`src/rtl/uart_pkg.sv`:
```
// Shared definitions for the UART receive path: FSM state encoding,
// frame geometry constants and the 2-of-3 vote used for bit decisions.
package uart_pkg;

    localparam int UART_DATA_BITS            = 8;
    localparam int UART_DEFAULT_CLKS_PER_BIT = 8;

    typedef enum logic [2:0] {
        IDLE  = 3'd0,
        START = 3'd1,
        DATA  = 3'd2,
        STOP  = 3'd3,
        BREAK = 3'd4
    } uart_rx_state_t;

    // 2-of-3 majority vote over three line samples
    function automatic logic majority3(input logic a, input logic b, input logic c);
        return (a & b) | (a & c) | (b & c);
    endfunction

endpackage

```
`src/rtl/uart_rx_8n1_if.sv`:
```
// Byte-delivery channel between the UART receiver and its consumer:
// valid/ready holding-register handshake plus the two error pulses.
interface uart_rx_8n1_if;
    import uart_pkg::*;

    logic [UART_DATA_BITS-1:0] data_out;
    logic                      data_valid;
    logic                      data_ready;
    logic                      frame_err;
    logic                      overrun;

    modport master (
        output data_out,
        output data_valid,
        output frame_err,
        output overrun,
        input  data_ready
    );

    modport slave (
        input  data_out,
        input  data_valid,
        input  frame_err,
        input  overrun,
        output data_ready
    );
endinterface

```
`src/rtl/sync_2ff.sv`:
```
// Single-bit two-flop synchroniser for asynchronous inputs. Both flops
// reset to RESET_VAL so the output is well defined from reset onwards.
module sync_2ff #(
    parameter logic RESET_VAL = 1'b1
) (
    input  logic clk,
    input  logic rst,
    input  logic i_d,
    output logic o_q
);

    logic r_meta;
    logic r_sync;

    // Two back-to-back flops give the first stage a cycle to resolve
    always_ff @(posedge clk or posedge rst) begin
        if (rst) begin
            r_meta <= RESET_VAL;
            r_sync <= RESET_VAL;
        end else begin
            r_meta <= i_d;
            r_sync <= r_meta;
        end
    end

    assign o_q = r_sync;

endmodule

```
`src/rtl/uart_rx_8n1.sv`:
```
// UART 8-N-1 receiver. Synchronises rx, detects a start bit, samples each
// bit at mid-period (LSB first) and hands complete bytes to a one-entry
// valid/ready holding register. Framing errors and overruns are one-cycle
// pulses aligned with the edge where the byte would have been delivered.
// Optional build macro UART_RX_MAJORITY_EN: every bit decision becomes a
// 2-of-3 vote over the samples at counts mid-2, mid-1 and mid; the decision
// edge and latency are unchanged.
module uart_rx_8n1
    import uart_pkg::*;
#(
    parameter int CLKS_PER_BIT = UART_DEFAULT_CLKS_PER_BIT
) (
    input  logic          clk,
    input  logic          rst,
    input  logic          rx,
    uart_rx_8n1_if.master bus
);

    localparam int               CNT_W         = $clog2(CLKS_PER_BIT);
    localparam logic [CNT_W-1:0] CNT_LAST      = CNT_W'(CLKS_PER_BIT - 1);
    localparam logic [CNT_W-1:0] CNT_HALF_LAST = CNT_W'(CLKS_PER_BIT / 2 - 1);
    localparam logic [CNT_W-1:0] CNT_ONE       = CNT_W'(1);

    logic                      w_rx_s;
    logic                      w_bit;
    logic                      w_accept;

    uart_rx_state_t            r_state;
    logic [CNT_W-1:0]          r_cnt;
    logic [2:0]                r_bit_idx;
    logic [UART_DATA_BITS-1:0] r_shift;
    logic [UART_DATA_BITS-1:0] r_data;
    logic                      r_valid;
    logic                      r_frame_err;
    logic                      r_overrun;

    sync_2ff #(
        .RESET_VAL (1'b1)
    ) u_rx_sync (
        .clk (clk),
        .rst (rst),
        .i_d (rx),
        .o_q (w_rx_s)
    );

`ifdef UART_RX_MAJORITY_EN
    logic [1:0] r_hist;

    // Keep the two previous synchronised samples so the decision edge can vote
    always_ff @(posedge clk or posedge rst) begin
        if (rst) begin
            r_hist <= 2'b11;
        end else begin
            r_hist <= {r_hist[0], w_rx_s};
        end
    end

    assign w_bit = majority3(r_hist[1], r_hist[0], w_rx_s);
`else
    assign w_bit = w_rx_s;
`endif

    // The consumer can only take a byte that is actually held
    assign w_accept = r_valid & bus.data_ready;

    // Receive FSM, bit timing, shift register, holding register and error pulses
    always_ff @(posedge clk or posedge rst) begin
        if (rst) begin
            r_state     <= IDLE;
            r_cnt       <= '0;
            r_bit_idx   <= 3'd0;
            r_shift     <= 8'h00;
            r_data      <= 8'h00;
            r_valid     <= 1'b0;
            r_frame_err <= 1'b0;
            r_overrun   <= 1'b0;
        end else begin
            r_frame_err <= 1'b0;
            r_overrun   <= 1'b0;
            // A drain empties the register unless a new byte lands this edge
            if (w_accept) begin
                r_valid <= 1'b0;
            end else begin
                r_valid <= r_valid;
            end

            case (r_state)
                IDLE: begin
                    if (!w_rx_s) begin
                        r_cnt     <= '0;
                        r_bit_idx <= 3'd0;
                        r_state   <= START;
                    end else begin
                        r_state <= IDLE;
                    end
                end

                START: begin
                    if (r_cnt == CNT_HALF_LAST) begin
                        r_cnt <= '0;
                        if (w_bit) begin
                            r_state <= IDLE;
                        end else begin
                            r_state <= DATA;
                        end
                    end else begin
                        r_cnt <= r_cnt + CNT_ONE;
                    end
                end

                DATA: begin
                    if (r_cnt == CNT_LAST) begin
                        r_cnt     <= '0;
                        r_shift   <= {w_bit, r_shift[UART_DATA_BITS-1:1]};
                        r_bit_idx <= r_bit_idx + 3'd1;
                        if (r_bit_idx == 3'd7) begin
                            r_state <= STOP;
                        end else begin
                            r_state <= DATA;
                        end
                    end else begin
                        r_cnt <= r_cnt + CNT_ONE;
                    end
                end

                STOP: begin
                    if (r_cnt == CNT_LAST) begin
                        r_cnt <= '0;
                        if (w_bit) begin
                            // Returning to IDLE at mid-stop lets the next start bit be seen
                            r_state <= IDLE;
                            if (!r_valid || w_accept) begin
                                r_data  <= r_shift;
                                r_valid <= 1'b1;
                            end else begin
                                r_overrun <= 1'b1;
                            end
                        end else begin
                            r_frame_err <= 1'b1;
                            r_state     <= BREAK;
                        end
                    end else begin
                        r_cnt <= r_cnt + CNT_ONE;
                    end
                end

                BREAK: begin
                    // A stuck-low line must go high before a new start is allowed
                    if (w_rx_s) begin
                        r_state <= IDLE;
                    end else begin
                        r_state <= BREAK;
                    end
                end

                default: begin
                    r_state <= IDLE;
                end
            endcase
        end
    end

    assign bus.data_out   = r_data;
    assign bus.data_valid = r_valid;
    assign bus.frame_err  = r_frame_err;
    assign bus.overrun    = r_overrun;

endmodule

```
`src/flat_wrapper.sv`:
```
// flat-port wrapper written by rule: the top's interface ports become plain ports
module uart_rx_8n1_flat import uart_pkg::*;
#(
    parameter int CLKS_PER_BIT = UART_DEFAULT_CLKS_PER_BIT
)
  (clk, rst, rx, bus_data_out, bus_data_valid, bus_frame_err, bus_overrun, bus_data_ready);
  uart_rx_8n1_if bus_i ();
  input  logic clk;
  input  logic rst;
  input  logic rx;
  output wire logic [$bits(bus_i.data_out)-1:0] bus_data_out;
  output wire logic [$bits(bus_i.data_valid)-1:0] bus_data_valid;
  output wire logic [$bits(bus_i.frame_err)-1:0] bus_frame_err;
  output wire logic [$bits(bus_i.overrun)-1:0] bus_overrun;
  input wire logic [$bits(bus_i.data_ready)-1:0] bus_data_ready;
  assign bus_data_out = bus_i.data_out;
  assign bus_data_valid = bus_i.data_valid;
  assign bus_frame_err = bus_i.frame_err;
  assign bus_overrun = bus_i.overrun;
  assign bus_i.data_ready = bus_data_ready;
  uart_rx_8n1 #(.CLKS_PER_BIT(CLKS_PER_BIT)) u_core (.clk(clk), .rst(rst), .rx(rx), .bus(bus_i));
endmodule
```
`config.mk`:
```
export PLATFORM = asap7
export DESIGN_NAME = uart_rx_8n1_flat
export DESIGN_NICKNAME = d
export VERILOG_FILES = /design/src/rtl/uart_pkg.sv /design/src/rtl/uart_rx_8n1_if.sv /design/src/rtl/sync_2ff.sv /design/src/rtl/uart_rx_8n1.sv /design/src/flat_wrapper.sv
export SDC_FILE = /design/constraint.sdc
export NUM_CORES = 1
export LEC_CHECK = 0
export ABC_AREA = 1
export BUFFER_PORTS_ARGS = -buffer_cell BUFx4_ASAP7_75t_R
export CORE_AREA = 1 1 7.4 7.6
export CORNER = BC
export CTS_BUF_LIST = BUFx4_ASAP7_75t_R
export DETAILED_ROUTE_END_ITERATION = 7
export DIE_AREA = 0 0 8.4 8.6
export GPL_ROUTABILITY_DRIVEN = 0
export PLACE_DENSITY = 0.81
export SLEW_MARGIN = 20
export SYNTH_ARGS = -nofsm -noshare
export SYNTH_HDL_FRONTEND = slang
export SYNTH_SLANG_ARGS = --single-unit
```
`constraint.sdc`:
```
# times in ps, capacitances in fF
create_clock -name clk -period 180 [get_ports clk]
set_input_delay 54 -clock clk [delete_from_list [all_inputs] [get_ports clk]]
set_output_delay 54 -clock clk [all_outputs]
set_load 2 [all_outputs]
```
`asap7_excerpts/config.mk`:
```
# Some lines of asap7/config.mk
# The design's config.mk overrides what is set with ?=.
export DONT_USE_CELLS          = *x1p*_ASAP7* *xp*_ASAP7*
export DONT_USE_CELLS          += SDF* ICG*
export PLACE_DENSITY ?= 0.60
export MIN_ROUTING_LAYER       ?= M2
export MIN_CLK_ROUTING_LAYER   ?= M4
export MAX_ROUTING_LAYER       ?= M7
```
`asap7_excerpts/tech.lef`:
```
# Some lines of asap7/lef/asap7_tech_1x_201209.lef
LAYER M1
  TYPE ROUTING ;
  DIRECTION VERTICAL ;
  PITCH 0.036 ;
  WIDTH 0.018 ;
END M1
LAYER M2
  TYPE ROUTING ;
  DIRECTION HORIZONTAL ;
  WIDTH 0.018 ;
  PITCH 0.045 0.036 ;
END M2
LAYER M3
  TYPE ROUTING ;
  DIRECTION VERTICAL ;
  PITCH 0.036 ;
  WIDTH 0.018 ;
END M3
LAYER M4
  TYPE ROUTING ;
  DIRECTION HORIZONTAL ;
  PITCH 0.048 ;
  WIDTH 0.024 ;
END M4
LAYER M5
  TYPE ROUTING ;
  DIRECTION VERTICAL ;
  PITCH 0.048 ;
  WIDTH 0.024 ;
END M5
LAYER M6
  TYPE ROUTING ;
  DIRECTION HORIZONTAL ;
  PITCH 0.064 ;
  WIDTH 0.032 ;
END M6
LAYER M7
  TYPE ROUTING ;
  DIRECTION VERTICAL ;
  PITCH 0.064 ;
  WIDTH 0.032 ;
  TYPE ROUTING ;
  DIRECTION VERTICAL ;
END M7
# Some lines of asap7/lef/asap7sc7p5t_28_R_1x_220121a.lef
SITE asap7sc7p5t
  CLASS CORE ;
  SIZE 0.054 BY 0.270 ;
END asap7sc7p5t
```
`asap7_excerpts/setRC.tcl`:
```
# Some lines of asap7/setRC.tcl
# Resistance in kohm and capacitance in fF, per um of wire. Final timing uses extracted values instead.
set_layer_rc -layer M2 -resistance 4.62311E-02 -capacitance 1.84542E-01
set_layer_rc -layer M3 -resistance 3.63251E-02 -capacitance 1.53955E-01
set_layer_rc -layer M4 -resistance 2.03083E-02 -capacitance 1.89434E-01
set_layer_rc -layer M5 -resistance 1.93005E-02 -capacitance 1.71593E-01
set_layer_rc -layer M6 -resistance 1.18619E-02 -capacitance 1.76146E-01
set_layer_rc -layer M7 -resistance 1.25311E-02 -capacitance 1.47030E-01
set_wire_rc -signal -resistance 3.23151E-02 -capacitance 1.73323E-01
set_wire_rc -clock -resistance 5.13971E-02 -capacitance 1.44549E-01
```
`asap7_excerpts/cells.lib`:
```
/* An excerpt, not the whole library; the values are those that the flow read. Cells: for some kinds
   of gate, the type with the most instances after synthesis (run 1). Some cells of the worst setup
   path after synthesis (run 1) are included. Some of that path's arcs have their delay table, with
   only the index points near the path's slews and loads. Where several tables fit an arc's edges,
   the slowest sets its delay; tables that set no delay on this path are left out. Units and nominal
   conditions, the same in each file, are given once. Everything else is left out. */
/* asap7/lib/NLDM/asap7sc7p5t_INVBUF_RVT_FF_nldm_220122.lib.gz */
library (asap7sc7p5t_INVBUF_RVT_FF_nldm_211120) {
  delay_model : table_lookup;
  capacitive_load_unit (1,ff);
  leakage_power_unit : "1pW";
  time_unit : "1ps";
  voltage_unit : "1V";
  nom_temperature : 0;
  nom_voltage : 0.77;
  operating_conditions (PVT_0P77V_0C) {
    process : 1;
    temperature : 0;
    voltage : 0.77;
  }
  lu_table_template (delay_template_7x7_x1) {
    variable_1 : input_net_transition;
    variable_2 : total_output_net_capacitance;
  }
  cell (INVx1_ASAP7_75t_R) {
    area : 0.04374;
    leakage_power () {
      value : 32.6162;
    }
    pin (Y) {
      direction : output;
      function : "!A";
      max_capacitance : 46.08;
      timing () {
        related_pin : "A";
        timing_sense : negative_unate;
        timing_type : combinational;
        cell_rise (delay_template_7x7_x1) {
          index_1 ("10, 20");
          index_2 ("1.44, 2.88");
          values ( \
            "8.77241, 12.5882", \
            "11.5546, 16.0743" \
          );
        }
      }
    }
    pin (A) {
      direction : input;
      capacitance : 0.683716;
      rise_capacitance : 0.683678;
      fall_capacitance : 0.683716;
    }
  }
}
/* asap7/lib/NLDM/asap7sc7p5t_OA_RVT_FF_nldm_211120.lib.gz */
library (asap7sc7p5t_OA_RVT_FF_nldm_211120) {
  lu_table_template (delay_template_7x7_x1) {
    variable_1 : input_net_transition;
    variable_2 : total_output_net_capacitance;
  }
  cell (OAI21x1_ASAP7_75t_R) {
    area : 0.11664;
    leakage_power () {
      value : 91.5746;
    }
    pin (Y) {
      direction : output;
      function : "(!A1 * !A2) + (!B)";
      max_capacitance : 46.08;
      timing () {
        related_pin : "B";
        timing_sense : negative_unate;
        timing_type : combinational;
        when : "(!A1 * A2)";
        cell_fall (delay_template_7x7_x1) {
          index_1 ("5, 10, 20, 40");
          index_2 ("0.72, 1.44, 2.88, 5.76");
          values ( \
            "6.41503, 7.94793, 10.8912, 16.7177", \
            "7.78411, 9.36725, 12.2977, 18.1639", \
            "9.66994, 11.7389, 15.2334, 21.1872", \
            "12.1052, 14.8063, 19.3571, 26.8192" \
          );
        }
      }
    }
    pin (A1) {
      direction : input;
      capacitance : 1.23921;
      rise_capacitance : 1.23921;
      fall_capacitance : 1.22492;
    }
    pin (A2) {
      direction : input;
      capacitance : 1.07892;
      rise_capacitance : 1.07761;
      fall_capacitance : 1.07892;
    }
    pin (B) {
      direction : input;
      capacitance : 1.37889;
      rise_capacitance : 1.37827;
      fall_capacitance : 1.37889;
    }
  }
}
/* asap7/lib/NLDM/asap7sc7p5t_SIMPLE_RVT_FF_nldm_211120.lib.gz */
library (asap7sc7p5t_SIMPLE_RVT_FF_nldm_250407) {
  lu_table_template (delay_template_7x7) {
    variable_1 : input_net_transition;
    variable_2 : total_output_net_capacitance;
  }
  cell (NAND2x1_ASAP7_75t_R) {
    area : 0.08748;
    cell_leakage_power : 73.0228;
    leakage_power () {
      value : 73.0228;
    }
    pin (Y) {
      direction : output;
      function : "(!A) + (!B)";
      max_capacitance : 46.08;
    }
    pin (A) {
      direction : input;
      capacitance : 1.07898;
      rise_capacitance : 1.07898;
      fall_capacitance : 1.04531;
    }
    pin (B) {
      direction : input;
      capacitance : 1.08055;
      rise_capacitance : 1.07894;
      fall_capacitance : 1.08055;
    }
  }
  cell (NOR2x1_ASAP7_75t_R) {
    area : 0.08748;
    cell_leakage_power : 45.8729;
    leakage_power () {
      value : 45.8729;
    }
    pin (Y) {
      direction : output;
      function : "(!A * !B)";
      max_capacitance : 46.08;
      timing () {
        related_pin : "B";
        timing_sense : negative_unate;
        timing_type : combinational;
        cell_fall (delay_template_7x7) {
          index_1 ("20, 40");
          index_2 ("0.72, 1.44");
          values ( \
            "8.81029, 11.4265", \
            "11.1162, 14.5169" \
          );
        }
      }
    }
    pin (A) {
      direction : input;
      capacitance : 1.08944;
      rise_capacitance : 1.05275;
      fall_capacitance : 1.08944;
    }
    pin (B) {
      direction : input;
      capacitance : 1.10419;
      rise_capacitance : 1.10419;
      fall_capacitance : 1.10223;
    }
  }
}
/* asap7/lib/NLDM/asap7sc7p5t_SEQ_RVT_FF_nldm_220123.lib */
library (asap7sc7p5t_SEQ_RVT_FF_nldm_220123) {
  lu_table_template (delay_template_7x7) {
    variable_1 : input_net_transition;
    variable_2 : total_output_net_capacitance;
  }
  cell (DFFASRHQNx1_ASAP7_75t_R) {
    area : 0.37908;
    leakage_power () {
      value : 190.671;
    }
    pin (QN) {
      direction : output;
      function : "IQN";
      max_capacitance : 46.08;
      timing () {
        related_pin : "CLK";
        timing_sense : non_unate;
        timing_type : rising_edge;
        cell_fall (delay_template_7x7) {
          index_1 ("5, 10");
          index_2 ("5.76, 11.52");
          values ( \
            "56.3899, 71.9257", \
            "57.9249, 73.4601" \
          );
        }
      }
    }
    pin (CLK) {
      direction : input;
      capacitance : 0.503152;
      rise_capacitance : 0.503152;
      fall_capacitance : 0.502958;
    }
    pin (D) {
      direction : input;
      capacitance : 0.623429;
      rise_capacitance : 0.623429;
      fall_capacitance : 0.620511;
    }
    pin (RESETN) {
      direction : input;
      capacitance : 0.802909;
      rise_capacitance : 0.802909;
      fall_capacitance : 0.800303;
    }
    pin (SETN) {
      direction : input;
      capacitance : 1.16446;
      rise_capacitance : 1.16211;
      fall_capacitance : 1.16446;
    }
    ff (IQN,IQNN) {
      clear : "!SETN";
      clocked_on : "CLK";
      next_state : "!D";
      preset : "!RESETN";
    }
  }
}
```
* Yosys cells after proc, flatten, opt, wreduce, memory -nomap -nowiden
Cells that the tools add are included. Widths: inputs -> output; s select.
Word-level totals: bits in registers 30, input port bits 4, output and inout bits 11, logic and storage cells 61
Cells by class: add/subtract/negate cells 2, eq/ne operators 11, mux-type cells 26, bitwise operators 1, reductions and logical operators 11
Operators with widths (count):
- $mux 3 | 8
- $pmux 3 s5 | 1
- $mux 1 | 14
- $eq 3x2->1 const B | 3
- $eq 3x3->1 const B | 3
- $pmux 3 s3 | 1
- $add 3x1->3 const B | 2
- $ne 2x1->1 const B | 3
- $pmux 3 s2 | 1
- $reduce_and 3->1 | 2
- $reduce_and 2->1 | 2
- $reduce_and 4->1 | 1
- $eq 3x1->1 const B | 1
- $logic_not 3->1 | 1
- $reduce_bool 3->1 | 1
- $mux 2 | 1
- $ne 2x2->1 const B | 1
- $reduce_bool 2->1 | 1
- $reduce_or 2->1 | 1
- $and 1x1->1 | 1
- $logic_not 1->1 | 1
- $logic_or 1x1->1 | 1

* Longest topological paths before layout
Gate-level depths: netlist (run 1).
word-level depth 6, mapped depth 7, mapped depth without buffers 6

* Hierarchy
Synthesis (run 1) repeated with hierarchy kept, for this count alone.
Unflattened totals: cells, all modules 166, area total of the unflattened synthesis 23.838 um^2
Modules (own cells, without submodules):
- uart_rx_8n1 | instances 1, cells each 160, area each 22.818 um^2, sequential area each 10.614 um^2
- sync_2ff | instances 1, cells each 6, area each 1.021 um^2, sequential area each 0.758 um^2

* Least setup slack after synthesis (run 1)
OpenSTA, ideal clock, no wires.
path type flip-flop to flip-flop, from register u_core.r_state[0], to register u_core.r_bit_idx[1], library setup time 6.6 ps, arrival time 161.6 ps, data required time 173.4 ps, path slack 11.8 ps, cell stages (with the launch flop) 7, buffers on the path 0, clock period less this slack 168.2 ps, path through DFFASRHQNx1 > NAND2x1 > NOR2x1 > INVx1 > OAI21x1 > NAND2x1 > OAI21x1
Between the ends: longest elaborated chain between the ends 3, elaborated cells on any way between the ends 7, classes of those cells 3 x eq/ne; 1 x mux; 3 x reduce/logical
Ends and longest elaborated chain:
- start: declaration | RTL line uart_rx_8n1.sv:28 | uart_rx_state_t r_state;
- start signal: assignment | RTL line uart_rx_8n1.sv:69 | r_state <= IDLE;
- start signal: assignment | RTL line uart_rx_8n1.sv:92 | r_state <= START;
- start signal: assignment | RTL line uart_rx_8n1.sv:94 | r_state <= IDLE;
- $eq 3x2->1 / $logic_not 3->1 (equally long branches) | RTL line uart_rx_8n1.sv:87 | case (r_state)
- $ne 2x1->1 (no source line), or another cell as far along
- $reduce_and 3->1 (no source line)
- end signal: assignment | RTL line uart_rx_8n1.sv:115 | r_bit_idx <= r_bit_idx + 3'd1;
- end: declaration | RTL line uart_rx_8n1.sv:30 | logic [2:0] r_bit_idx;
Parallel ways exist; a longest one is shown, timed or not. A chain may end at the register's enable or synchronous reset.

* Worst setup path after layout (run 1)
from register u_core.r_state[1], to register u_core.r_bit_idx[2]
Same word-level chain as after synthesis.

* Cells and area after synthesis (run 1), for the excerpt's cell types
Instances and area:
- INVx1 | count 32, area of all instances 1.400 um^2
- DFFASRHQNx1 | count 30, area of all instances 11.372 um^2
- NAND2x1 | count 21, area of all instances 1.837 um^2
- NOR2x1 | count 17, area of all instances 1.487 um^2
- OAI21x1 | count 14, area of all instances 1.633 um^2
- types not in the excerpt (18) | count 48, area of all instances 6.094 um^2
- total | count 162, area of all instances 23.824 um^2

* Slew, load and delay along the worst setup path after synthesis (run 1)
OpenSTA, ideal clock, no wires.
Launch: path type flip-flop to flip-flop, launch clock arrival 0.0 ps
Arcs:
- DFFASRHQNx1 | arc CLK to QN, transitions rise to fall, input slew 0.0 ps, load 9.88 fF, arc delay 66.0 ps, arrival at the output 66.0 ps
- NAND2x1 | arc B to Y, transitions fall to rise, input slew 59.3 ps, load 3.29 fF, arc delay 28.1 ps, arrival at the output 94.0 ps
- NOR2x1 | arc B to Y, transitions rise to fall, input slew 33.6 ps, load 1.32 fF, arc delay 13.0 ps, arrival at the output 107.0 ps
- INVx1 | arc A to Y, transitions fall to rise, input slew 14.7 ps, load 2.01 fF, arc delay 11.7 ps, arrival at the output 118.8 ps
- OAI21x1 | arc B to Y, transitions rise to fall, input slew 15.6 ps, load 5.41 fF, arc delay 19.1 ps, arrival at the output 137.9 ps
- NAND2x1 | arc B to Y, transitions fall to rise, input slew 31.1 ps, load 1.38 fF, arc delay 14.9 ps, arrival at the output 152.8 ps
- OAI21x1 | arc B to Y, transitions rise to fall, input slew 16.9 ps, load 0.62 fF, arc delay 8.8 ps, arrival at the output 161.6 ps
End of the path: arrival time 161.6 ps, data required time 173.4 ps, path slack 11.8 ps

==> results of run 1 <==
-- synthesized netlist by cell type --
cell,instances
NOR3x2,2
INVx1,32
OAI21x1,14
AOI21x1,5
BUFx6f,2
INVx3,2
NOR2x1,17
AND2x2,2
NAND2x1,21
NAND3x2,1
AO21x1,9
NAND2x2,2
NOR2x2,2
DFFASRHQNx1,30
BUFx3,1
AND3x1,2
INVx4,1
NAND3x1,9
TIEHIx1,1
INVx8,1
OA21x2,3
AO21x2,2
XNOR2x2,1
-- per-layer routing --
layer | vias up | routed length, µm | global-route usage
M7 | - | 0 | 0
M6 | 0 | 0 | 0
M5 | 0 | 8 | 0.0210
M4 | 10 | 26 | 0.0320
M3 | 47 | 169 | 0.121
M2 | 756 | 131 | 0.150
M1 | 559 | - | -
-- logic make-up after synthesis --
kind of cell / after synthesis / share of synthesized area
and+or+nand+nor: 58 / 0.276
buffers and inverters: 39 / 0.0906
AOI/OAI and AO/OA: 33 / 0.147
xor gates and xnor gates: 1 / 0.00673
DFF: 30 / 0.477
other: 1 / 0.00184
-- metrics by stage --
step / std cells / total power, mW / util / instance area (µm²) / setup slack (ps)
final: 260 / 0.912 / 0.689 / 28.5 / 8.36
after global routing: 260 / 0.947 / 0.689 / 28.5 / 1.64
after CTS: 260 / 0.916 / 0.689 / 28.5 / 5.70
after detailed placement: 254 / 0.771 / 0.675 / 27.9 / 7.44
after global placement: 254 / 0.764 / 0.675 / 27.9 / 13.3
after floorplan: 191 / 0.720 / - / 25.1 / 11.8
-- critical path, delay by kind of cell (launching register included) --
family	cells	cell delay (ps)
and+or+nand+nor	3	59
buffers and inverters	1	13
DFF	1	64
AOI/OAI and AO/OA	2	30
-- power by group --
group / total [mW] / switching, mW / leakage (nW) / internal (mW)
Clock: 0.146 / 0.0780 / 0.413 / 0.0682
Combinational: 0.420 / 0.259 / 9.38 / 0.161
Sequential: 0.346 / 0.0794 / 3.16 / 0.266
-- cell usage in the layout, fill, tap and decap left out --
cell type    instances
INVx2                1
AND3x1               2
BUFx3                4
NOR2x2               2
OA21x2               3
AND2x2               2
NAND2x1             21
NAND2x2              2
NAND3x1              9
NAND3x2              1
INVx3                2
TIEHIx1             30
AOI21x1              5
BUFx4               19
INVx4                1
XNOR2x2              1
INVx1               32
AO21x1               9
DFFASRHQNx1         30
OAI21x1             14
INVx8                1
NOR3x2               2
AO21x2               2
NOR2x1              17
-- registers in the layout (all words and copies together) (netlist names) --
name / count
u_core.r_cnt: 3
u_core.r_bit_idx: 3
u_core.bus.overrun: 1
u_core.bus.data_out: 8
u_core.r_shift: 8
u_core.r_state: 3
u_core.u_rx_sync.r_meta: 1
u_core.bus.data_valid: 1
u_core.u_rx_sync.o_q: 1
u_core.bus.frame_err: 1
-- final timing paths --
| check | end | slack, ps |
|---|---|---|
| max in group asynchronous | u_core.u_rx_sync.o_q$_DFF_PP1_ | 104 |
| min | u_core.u_rx_sync.r_meta$_DFF_PP1_ | 18 |
| min in group asynchronous | u_core.r_bit_idx[0]$_DFFE_PP0P_ | 44 |
| max reg2reg | u_core.r_bit_idx[2]$_DFFE_PP0P_ | 8 |
| min reg2reg | u_core.u_rx_sync.o_q$_DFF_PP1_ | 30 |
| max | u_core.r_bit_idx[2]$_DFFE_PP0P_ | 8 |
-- layout make-up --
class | instances | area (µm²)
tie cells | 30 | 1.31
inverters | 36 | 1.78
repair buffers | 18 | 1.78
clock buffers | 5 | 0.510
fillers | 218 | 12.8
flip-flops and latches | 30 | 11.4
well taps | 48 | 1.40
multi-input cells | 92 | 10.2
clock inverters | 1 | 0.0583
==> impl_metrics.csv, run 1 <==
group,metric,value,unit
status,status,"completed",
global_route,grt_max_degree,31,
synthesis,ys_seq_elements,30,
route,vias,1372,
route,drtPass1Iterations,2,
setup_path,crit_path_start,"u_core.r_state[1]$_DFFE_PP0P_",
floorplan,std_cell_rows,24,
clock_network,cts_resized,0,
clock_network,clk_latency,39,ps
setup_path,crit_required,216,ps
route,avgViaCountPerCell,5.28,
final_layout,area_growth,19.5,%
final_layout,fin_nets,217,
setup_path,end_kind,"register",
sta,setup_violations,0,
setup_path,slowest_stage,"DFFASRHQNx1",
synthesis,synth_top_cell_area_share,0.477,
floorplan,initial_utilization,0.577,
clock_network,cts_hold_buf,0,
hold_path,whs_path_depth,1,
sta,worst_pin_slew,66.8,ps
synthesis,synthTopCellsByArea,"DFFASRHQNx1 48%, NAND2x1 7.7%, OAI21x1 6.9%, NOR2x1 6.2%, NAND3x1 6.1%",
flow_run,max_cap_viol_count,0,
synthesis,syn-cell-area,23.8,µm²
route,antenna_left,0,
final_layout,drive_above_1_share,0.203,
floorplan,chipWidth,8.40,µm
clock_network,numCtsBuffers,5,
sta,fin_worst_skew,1.58,ps
route,route.detailed.drc,0,
route,drt_iter0_markers,17,
clock_network,tritoncts,"done",
global_route,grt_pass1_vias,1310,
global_route,grt_pass1_wl,593,µm
global_route,grt_overflow,0,
sta,post-route-min-period,172,ps
setup_path,worstPathMaxFanout,5,
power_and_ir_drop,power_leakage,13.0,nW
hold_path,hold_path.class,"in2reg",
floorplan,core_area,41.3,µm²
synthesis,yosysSeqAreaShare,0.477,
clock_network,h-tree-depth,2,
setup_path,start_kind,"register",
clock_network,root_buffer,"BUFx4",
floorplan,dieHeight,8.60,µm
synthesis,syn_inst,162,
floorplan,die_area,72.2,µm²
power_and_ir_drop,ir_drop,7.13,mV
sta,timing.hold.ws,18.1,ps
sta,hold_viol_final,0,
clock_network,clkSinkCount,30,
route,routedWlPerCell,1.29,µm
global_route,grtUsageTotal,0.0656,
route,routed_wl,336,µm
hold_path,worstHoldStart,"rx",
setup_path,reg2reg_depth,6,
floorplan,pin_count,15,
sta,relSlewSlack,0.791,
synthesis,yosysUniqueCellTypes,23,
setup_path,cp.arrival,207,ps
sta,clock.fmax,5830,MHz
setup_path,path_cells,"NAND2x1 -> NOR2x1 -> INVx1 -> OAI21x1 -> NAND2x1 -> OAI21x1",
clock_network,postCtsSetupBuffers,0,
sta,period_share,0.954,
power_and_ir_drop,p_per_area,32000,mW/mm²
clock_network,clk_pin_slew,14,ps
sta,setup-tns-final,0,ps
sta,slew_violations,0,
synthesis,synth_area_per_cell,0.147,µm²
synthesis,yosysTopAreaCell,"DFFASRHQNx1",
setup_path,slowest_delay,64,ps
placed_design,dp_hpwl,265,µm
synthesis,yosysWarnings,1,
setup_path,path_class,"reg2reg",
final_layout,diodes,0,
sta,grt_setup_unrepaired,"no",
setup_path,r2r-start,"u_core.r_state[1]$_DFFE_PP0P_",
placed_design,portBuffers,14,
clock_network,cts_buffer_depth,2,
Note: power is estimated with default switching activity, not from simulation.
==> inputs of run 2 (changes only) <==
CORE_AREA = 1 1 7.7 7.9   (was 1 1 7.4 7.6)
DIE_AREA = 0 0 8.7 8.9   (was 0 0 8.4 8.6)
PLACE_DENSITY = 0.78   (was 0.81)
clock period = 140 ps   (was 180 ps; I/O delays follow)
==> run 2 against run 1 <==
Against the previous run:
- the run now ends with setup timing unresolved
- sequential power grew 17%
- clock power grew 47%
- register-to-register slack lost 24 ps
- final cell count grew 20%
- clock-buffer cell count is the same
- first-iteration DRC count grew 5.9%
- final area grew 21%
- maximum frequency grew 10%
- sequential share of layout area shrank 7.0 points
- total power grew 66%
- utilization grew 8.1 points
- critical endpoint is now u_core.bus.data_out[7]$_DFFE_PP0P_
- largest cell class unchanged
- largest power group unchanged
==> impl_metrics.csv, run 2 (same netlist as run 1, synthesis figures left out) <==
group,metric,value,unit
status,status,"finished, violations left",
status,violations,"setup timing",
setup_path,end_kind,"register",
floorplan,die_area,77.4,µm²
route,vias,1633,
setup_path,start_kind,"register",
placed_design,place_inst,274,
floorplan,chipWidth,8.70,µm
power_and_ir_drop,p_comb_frac,0.591,
sta,period_share,1.11,
route,avgViaCountPerCell,5.25,
power_and_ir_drop,total_power,1.51,mW
route,routedWlPerCell,1.44,µm
floorplan,initial_utilization,0.531,
final_layout,fin_nets,264,
global_route,grt_overflow,0,
sta,timing.hold.ws,4.65,ps
sta,layout_setup_ws,-15.9,ps
power_and_ir_drop,power_frac_seq,0.267,
final_layout,most-common-layout-cells,"36 x BUFx3, 30 x DFFASRHQNx1, 30 x TIEHIx1",
final_layout,final_common_cell,"BUFx3",
sta,hold_viol_final,0,
floorplan,std_cell_rows,25,
final_layout,stdcell_count,311,
route,drtPass1Iterations,3,
final_layout,fill_cells,182,
power_and_ir_drop,p_per_area,43800,mW/mm²
global_route,grt_pass1_wl,683,µm
route,routed_wl,449,µm
placed_design,portBuffers,14,
placed_design,dp_hpwl,290,µm
power_and_ir_drop,internal_power,0.855,mW
sta,worst_pin_slew,46.6,ps
clock_network,clk_latency,41,ps
floorplan,core_area,44.8,µm²
route,antenna_left,0,
clock_network,root_buffer,"BUFx4",
clock_network,tritoncts,"done",
setup_path,reg2reg_depth,6,
power_and_ir_drop,swShare,0.435,
route,route.detailed.drc,0,
sta,clock.fmax,6410,MHz
global_route,grt_pass1_vias,1508,
global_route,grtUsageTotal,0.0704,
floorplan,pin_count,15,
placed_design,postPlaceCellArea,29.8,µm²
clock_network,h-tree-depth,2,
power_and_ir_drop,clkPwrFrac,0.142,
final_layout,diodes,0,
sta,setup_violations,38,
power_and_ir_drop,power_leakage,20.2,nW
hold_path,hold_path.class,"in2reg",
floorplan,dieHeight,8.90,µm
setup_path,crit_required,167,ps
global_route,grt_max_degree,21,
power_and_ir_drop,ir_drop,10.4,mV
final_layout,postLayoutCellArea,34.5,µm²
clock_network,cts_buffer_depth,2,
hold_path,worstHoldStart,"rx",
clock_network,clkSinkCount,30,
setup_path,worstPathMaxFanout,5,
sta,slew_violations,0,
setup_path,path_class,"reg2reg",
clock_network,clk_pin_slew,15,ps
route,drt_iter0_markers,18,
flow_run,max_cap_viol_count,0,
setup_path,ff2ff_setup_slack,-16,ps
power_and_ir_drop,p_sw,0.657,mW
setup_path,r2r_end,"u_core.bus.data_out[7]$_DFFE_PP0P_",
final_layout,area_growth,44.9,%
hold_path,whs_path_depth,1,
sta,relSlewSlack,0.854,
sta,post-route-min-period,156,ps
setup_path,r2r-start,"u_core.r_cnt[1]$_DFFE_PP0P_",
clock_network,numCtsBuffers,5,
setup_path,cp.arrival,183,ps
sta,grt_setup_unrepaired,"yes",
final_layout,drive_above_1_share,0.406,
hold_path,whs_endpoint,"u_core.u_rx_sync.r_meta$_DFF_PP1_",
sta,fin_worst_skew,2.25,ps
-- run 2: cell count changes in the layout (fill, tap and decap cells not counted), sizes merged --
cell	change
BUF	+45
INV	+2
NAND2	+2
-- run 2: power by group through the flow --
| stage | Sequential [mW] | Combinational (mW) | Clock (mW) |
|---|---|---|---|
| final | 0.404 | 0.894 | 0.215 |
| after global routing | 0.410 | 0.929 | 0.226 |
| after CTS | 0.413 | 0.790 | 0.216 |
| after detailed placement | 0.419 | 0.722 | 0 |
| after global placement | 0.416 | 0.711 | 0 |
| after floorplan | 0.454 | 0.482 | 0 |
-- run 2: layout make-up --
type | count | area, µm² | area share
tie cells | 30 | 1.31 | 0.0380
clock inverters | 3 | 0.204 | 0.00591
repair buffers | 63 | 6.66 | 0.193
flip-flops and latches | 30 | 11.4 | 0.329
multi-input cells | 94 | 11.2 | 0.323
inverters | 36 | 1.85 | 0.0536
well taps | 50 | 1.46 | 0.0422
clock buffers | 5 | 0.510 | 0.0148
-- run 2: metrics by stage --
stage / setup WS (ps) / utilization / setup TNS [ps]
finish: -15.9 / 0.770 / -407
detailed placement: -15.6 / 0.666 / -328
global route: -20.2 / 0.770 / -560
floorplan: -28.2 / - / -506
global placement: -13.2 / 0.666 / -267
CTS: -16.7 / 0.727 / -399
-- run 2: critical path, cell delays in order, from the launching register on --
cell	delay [ps]
DFFASRHQNx1	49
BUFx3	18
NOR3x2	17
NAND3x2	20
BUFx6f	18
OAI21x1	8
NAND2x1	11
-- run 2: timing repair --
action / CTS / global route
setup buffers: 16 / 11
cloned: 2 / 0
resized for setup: 16 / 21
hold buffers: 0 / 0
pin swaps: 5 / 21
endpoints found under the setup margin: 37 / 38
-- run 2: worst max-delay path by stage --
stage,start,to,cells past startpoint
floorplan,u_core.r_state[0]$_DFFE_PP0P_,u_core.r_bit_idx[1]$_DFFE_PP0P_,6
global route,u_core.r_cnt[1]$_DFFE_PP0P_,u_core.r_bit_idx[2]$_DFFE_PP0P_,6
global placement,u_core.r_cnt[0]$_DFFE_PP0P_,u_core.bus.data_out[3]$_DFFE_PP0P_,5
finish,u_core.r_cnt[1]$_DFFE_PP0P_,u_core.bus.data_out[7]$_DFFE_PP0P_,6
CTS,u_core.r_cnt[0]$_DFFE_PP0P_,u_core.bus.data_out[3]$_DFFE_PP0P_,5
detailed placement,u_core.r_cnt[0]$_DFFE_PP0P_,u_core.bus.data_out[3]$_DFFE_PP0P_,5
-- run 2: layer usage --
| metal | GRT usage | part of all wire | routed length [µm] | up-vias |
|---|---|---|---|---|
| M6 | 0 | 0 | 0 | 0 |
| M4 | 0.0275 | 0.078 | 35 | 13 |
| M1 | - | - | - | 657 |
| M7 | 0 | 0 | 0 | - |
| M5 | 0.0198 | 0.027 | 12 | 0 |
| M3 | 0.151 | 0.55 | 248 | 67 |
| M2 | 0.142 | 0.34 | 153 | 896 |
==> inputs of run 3 (changes only) <==
RECOVER_POWER = 50   (was unset)
==> run 3 against run 2 <==
Against the previous run:
- the flow still finishes with violations (setup timing)
- combinational power barely moved
- final cell count unchanged
- total power is essentially flat
- flip-flop and latch count is the same
- sequential power is essentially flat
==> impl_metrics.csv, run 3 (same netlist as run 1, synthesis figures left out) <==
group,metric,value,unit
status,status,"finished, violations left",
status,violations,"setup timing",
power_and_ir_drop,internal_power,0.855,mW
power_and_ir_drop,ir_drop,10.4,mV
floorplan,pin_count,15,
clock_network,clkSinkCount,30,
setup_path,worstPathMaxFanout,5,
route,dr_wl_m3,250,µm
route,drtPass1Iterations,3,
final_layout,final_common_cell,"BUFx3",
power_and_ir_drop,clkPwrFrac,0.142,
global_route,grt_pass1_vias,1508,
hold_path,hold_path.class,"in2reg",
floorplan,chipWidth,8.70,µm
floorplan,std_cell_rows,25,
route,avgViaCountPerCell,5.25,
clock_network,clk_latency,41,ps
route,wl_m4,36,µm
sta,clock.fmax,6420,MHz
final_layout,drive_above_1_share,0.406,
route,antenna_left,0,
sta,worst_pin_slew,66.6,ps
setup_path,r2r-start,"u_core.r_cnt[1]$_DFFE_PP0P_",
floorplan,dieHeight,8.90,µm
route,routed_wl,450,µm
final_layout,diodes,0,
sta,layout_setup_ws,-15.9,ps
clock_network,numCtsBuffers,5,
flow_run,max_cap_viol_count,0,
sta,grt_setup_unrepaired,"yes",
route,route.detailed.drc,0,
setup_path,start_kind,"register",
route,wl_m2,151,µm
route,vias,1634,
sta,relSlewSlack,0.792,
placed_design,portBuffers,14,
setup_path,crit_path_start,"u_core.r_cnt[1]$_DFFE_PP0P_",
power_and_ir_drop,power_frac_seq,0.267,
sta,timing.hold.ws,4.60,ps
sta,slew_violations,0,
clock_network,tritoncts,"done",
floorplan,initial_utilization,0.531,
final_layout,most-common-layout-cells,"34 x BUFx3, 30 x DFFASRHQNx1, 30 x TIEHIx1",
route,drt_iter0_markers,18,
sta,post-route-min-period,156,ps
clock_network,h-tree-depth,2,
setup_path,reg2reg_depth,6,
floorplan,die_area,77.4,µm²
placed_design,dp_hpwl,290,µm
sta,fin_worst_skew,2.24,ps
floorplan,core_area,44.8,µm²
global_route,grtUsageTotal,0.0704,
clock_network,root_buffer,"BUFx4",
global_route,grt_max_degree,21,
sta,period_share,1.11,
power_and_ir_drop,total_power,1.51,mW
setup_path,crit_required,168,ps
setup_path,end_kind,"register",
setup_path,endpoint,"u_core.bus.data_out[7]$_DFFE_PP0P_",
placed_design,place_inst,274,
final_layout,stdcell_count,311,
clock_network,clk_pin_slew,15,ps
setup_path,r2r_end,"u_core.bus.data_out[7]$_DFFE_PP0P_",
setup_path,path_class,"reg2reg",
sta,setup_violations,38,
sta,hold_viol_final,0,
power_and_ir_drop,p_per_area,43900,mW/mm²
global_route,grt_overflow,0,
clock_network,cts_buffer_depth,2,
route,routedWlPerCell,1.45,µm
final_layout,fin_nets,264,
global_route,grt_pass1_wl,683,µm
final_layout,area_growth,44.8,%
power_and_ir_drop,p_sw,0.658,mW
setup_path,cp.arrival,183,ps
power_and_ir_drop,power_leakage,20.2,nW
setup_path,ff2ff_setup_slack,-16,ps
power_and_ir_drop,swShare,0.435,
power_and_ir_drop,p_comb_frac,0.591,
## run 3: cell types whose count changed in the layout (fill, tap and decap cells not counted)
| cell | previous run | this run |
|---|---|---|
| BUFx3 | 36 | 34 |
| BUFx2 | 0 | 2 |
## run 3: power by group through the flow
stage | Combinational [mW] | Clock, mW | Sequential [mW]
global route | 0.928 | 0.226 | 0.410
floorplan | 0.482 | 0 | 0.454
global placement | 0.711 | 0 | 0.416
CTS | 0.790 | 0.216 | 0.413
detailed placement | 0.722 | 0 | 0.419
finish | 0.894 | 0.215 | 0.404
## run 3: per-stage QoR
stage,worst slack (ps),instance area [µm²],util,setup TNS (ps)
4_1_cts,-16.7,32.6,0.727,-399
2_1_floorplan,-28.2,25.2,-,-506
5_1_grt,-20.2,34.5,0.769,-560
3_5_place_dp,-15.6,29.8,0.666,-328
6_report,-15.9,34.5,0.769,-408
3_3_place_gp,-13.2,29.8,0.666,-267
## run 3: worst min-delay path by stage
stage	start	to	depth (start not counted)
3_3_place_gp	u_core.u_rx_sync.r_meta$_DFF_PP1_	u_core.u_rx_sync.o_q$_DFF_PP1_	1
3_5_place_dp	u_core.u_rx_sync.r_meta$_DFF_PP1_	u_core.u_rx_sync.o_q$_DFF_PP1_	1
5_1_grt	rx	u_core.u_rx_sync.r_meta$_DFF_PP1_	1
6_report	rx	u_core.u_rx_sync.r_meta$_DFF_PP1_	1
2_1_floorplan	u_core.u_rx_sync.r_meta$_DFF_PP1_	u_core.u_rx_sync.o_q$_DFF_PP1_	1
4_1_cts	rx	u_core.u_rx_sync.r_meta$_DFF_PP1_	1
## run 3: metal layers
metal	global-route usage	share of wire
M4	0.0275	0.080
M2	0.142	0.34
M3	0.151	0.56
M7	0	0
M6	0	0
M5	0.0198	0.027
## run 3: timing repair
item,4_1_cts,5_1_grt
resized for setup,16,21
hold endpoints to repair,0,0
pin swaps,5,21
cloned,2,0
setup buffers,16,11
setup endpoints to repair,37,38
hold buffers,0,0
## run 3: layout make-up
type	count	area [µm²]
repair buffers	63	6.63
clock inverters	3	0.204
multi-input cells	94	11.2
well taps	50	1.46
flip-flops and latches	30	11.4
fillers	183	10.3
inverters	36	1.85
clock buffers	5	0.510
tie cells	30	1.31
## run 3: worst max-delay path, cell delays in order (launching register included)
cell         delay (ps)
DFFASRHQNx1          49
BUFx3                18
NOR3x2               17
NAND3x2              20
BUFx6f               18
OAI21x1               8
NAND2x1              11
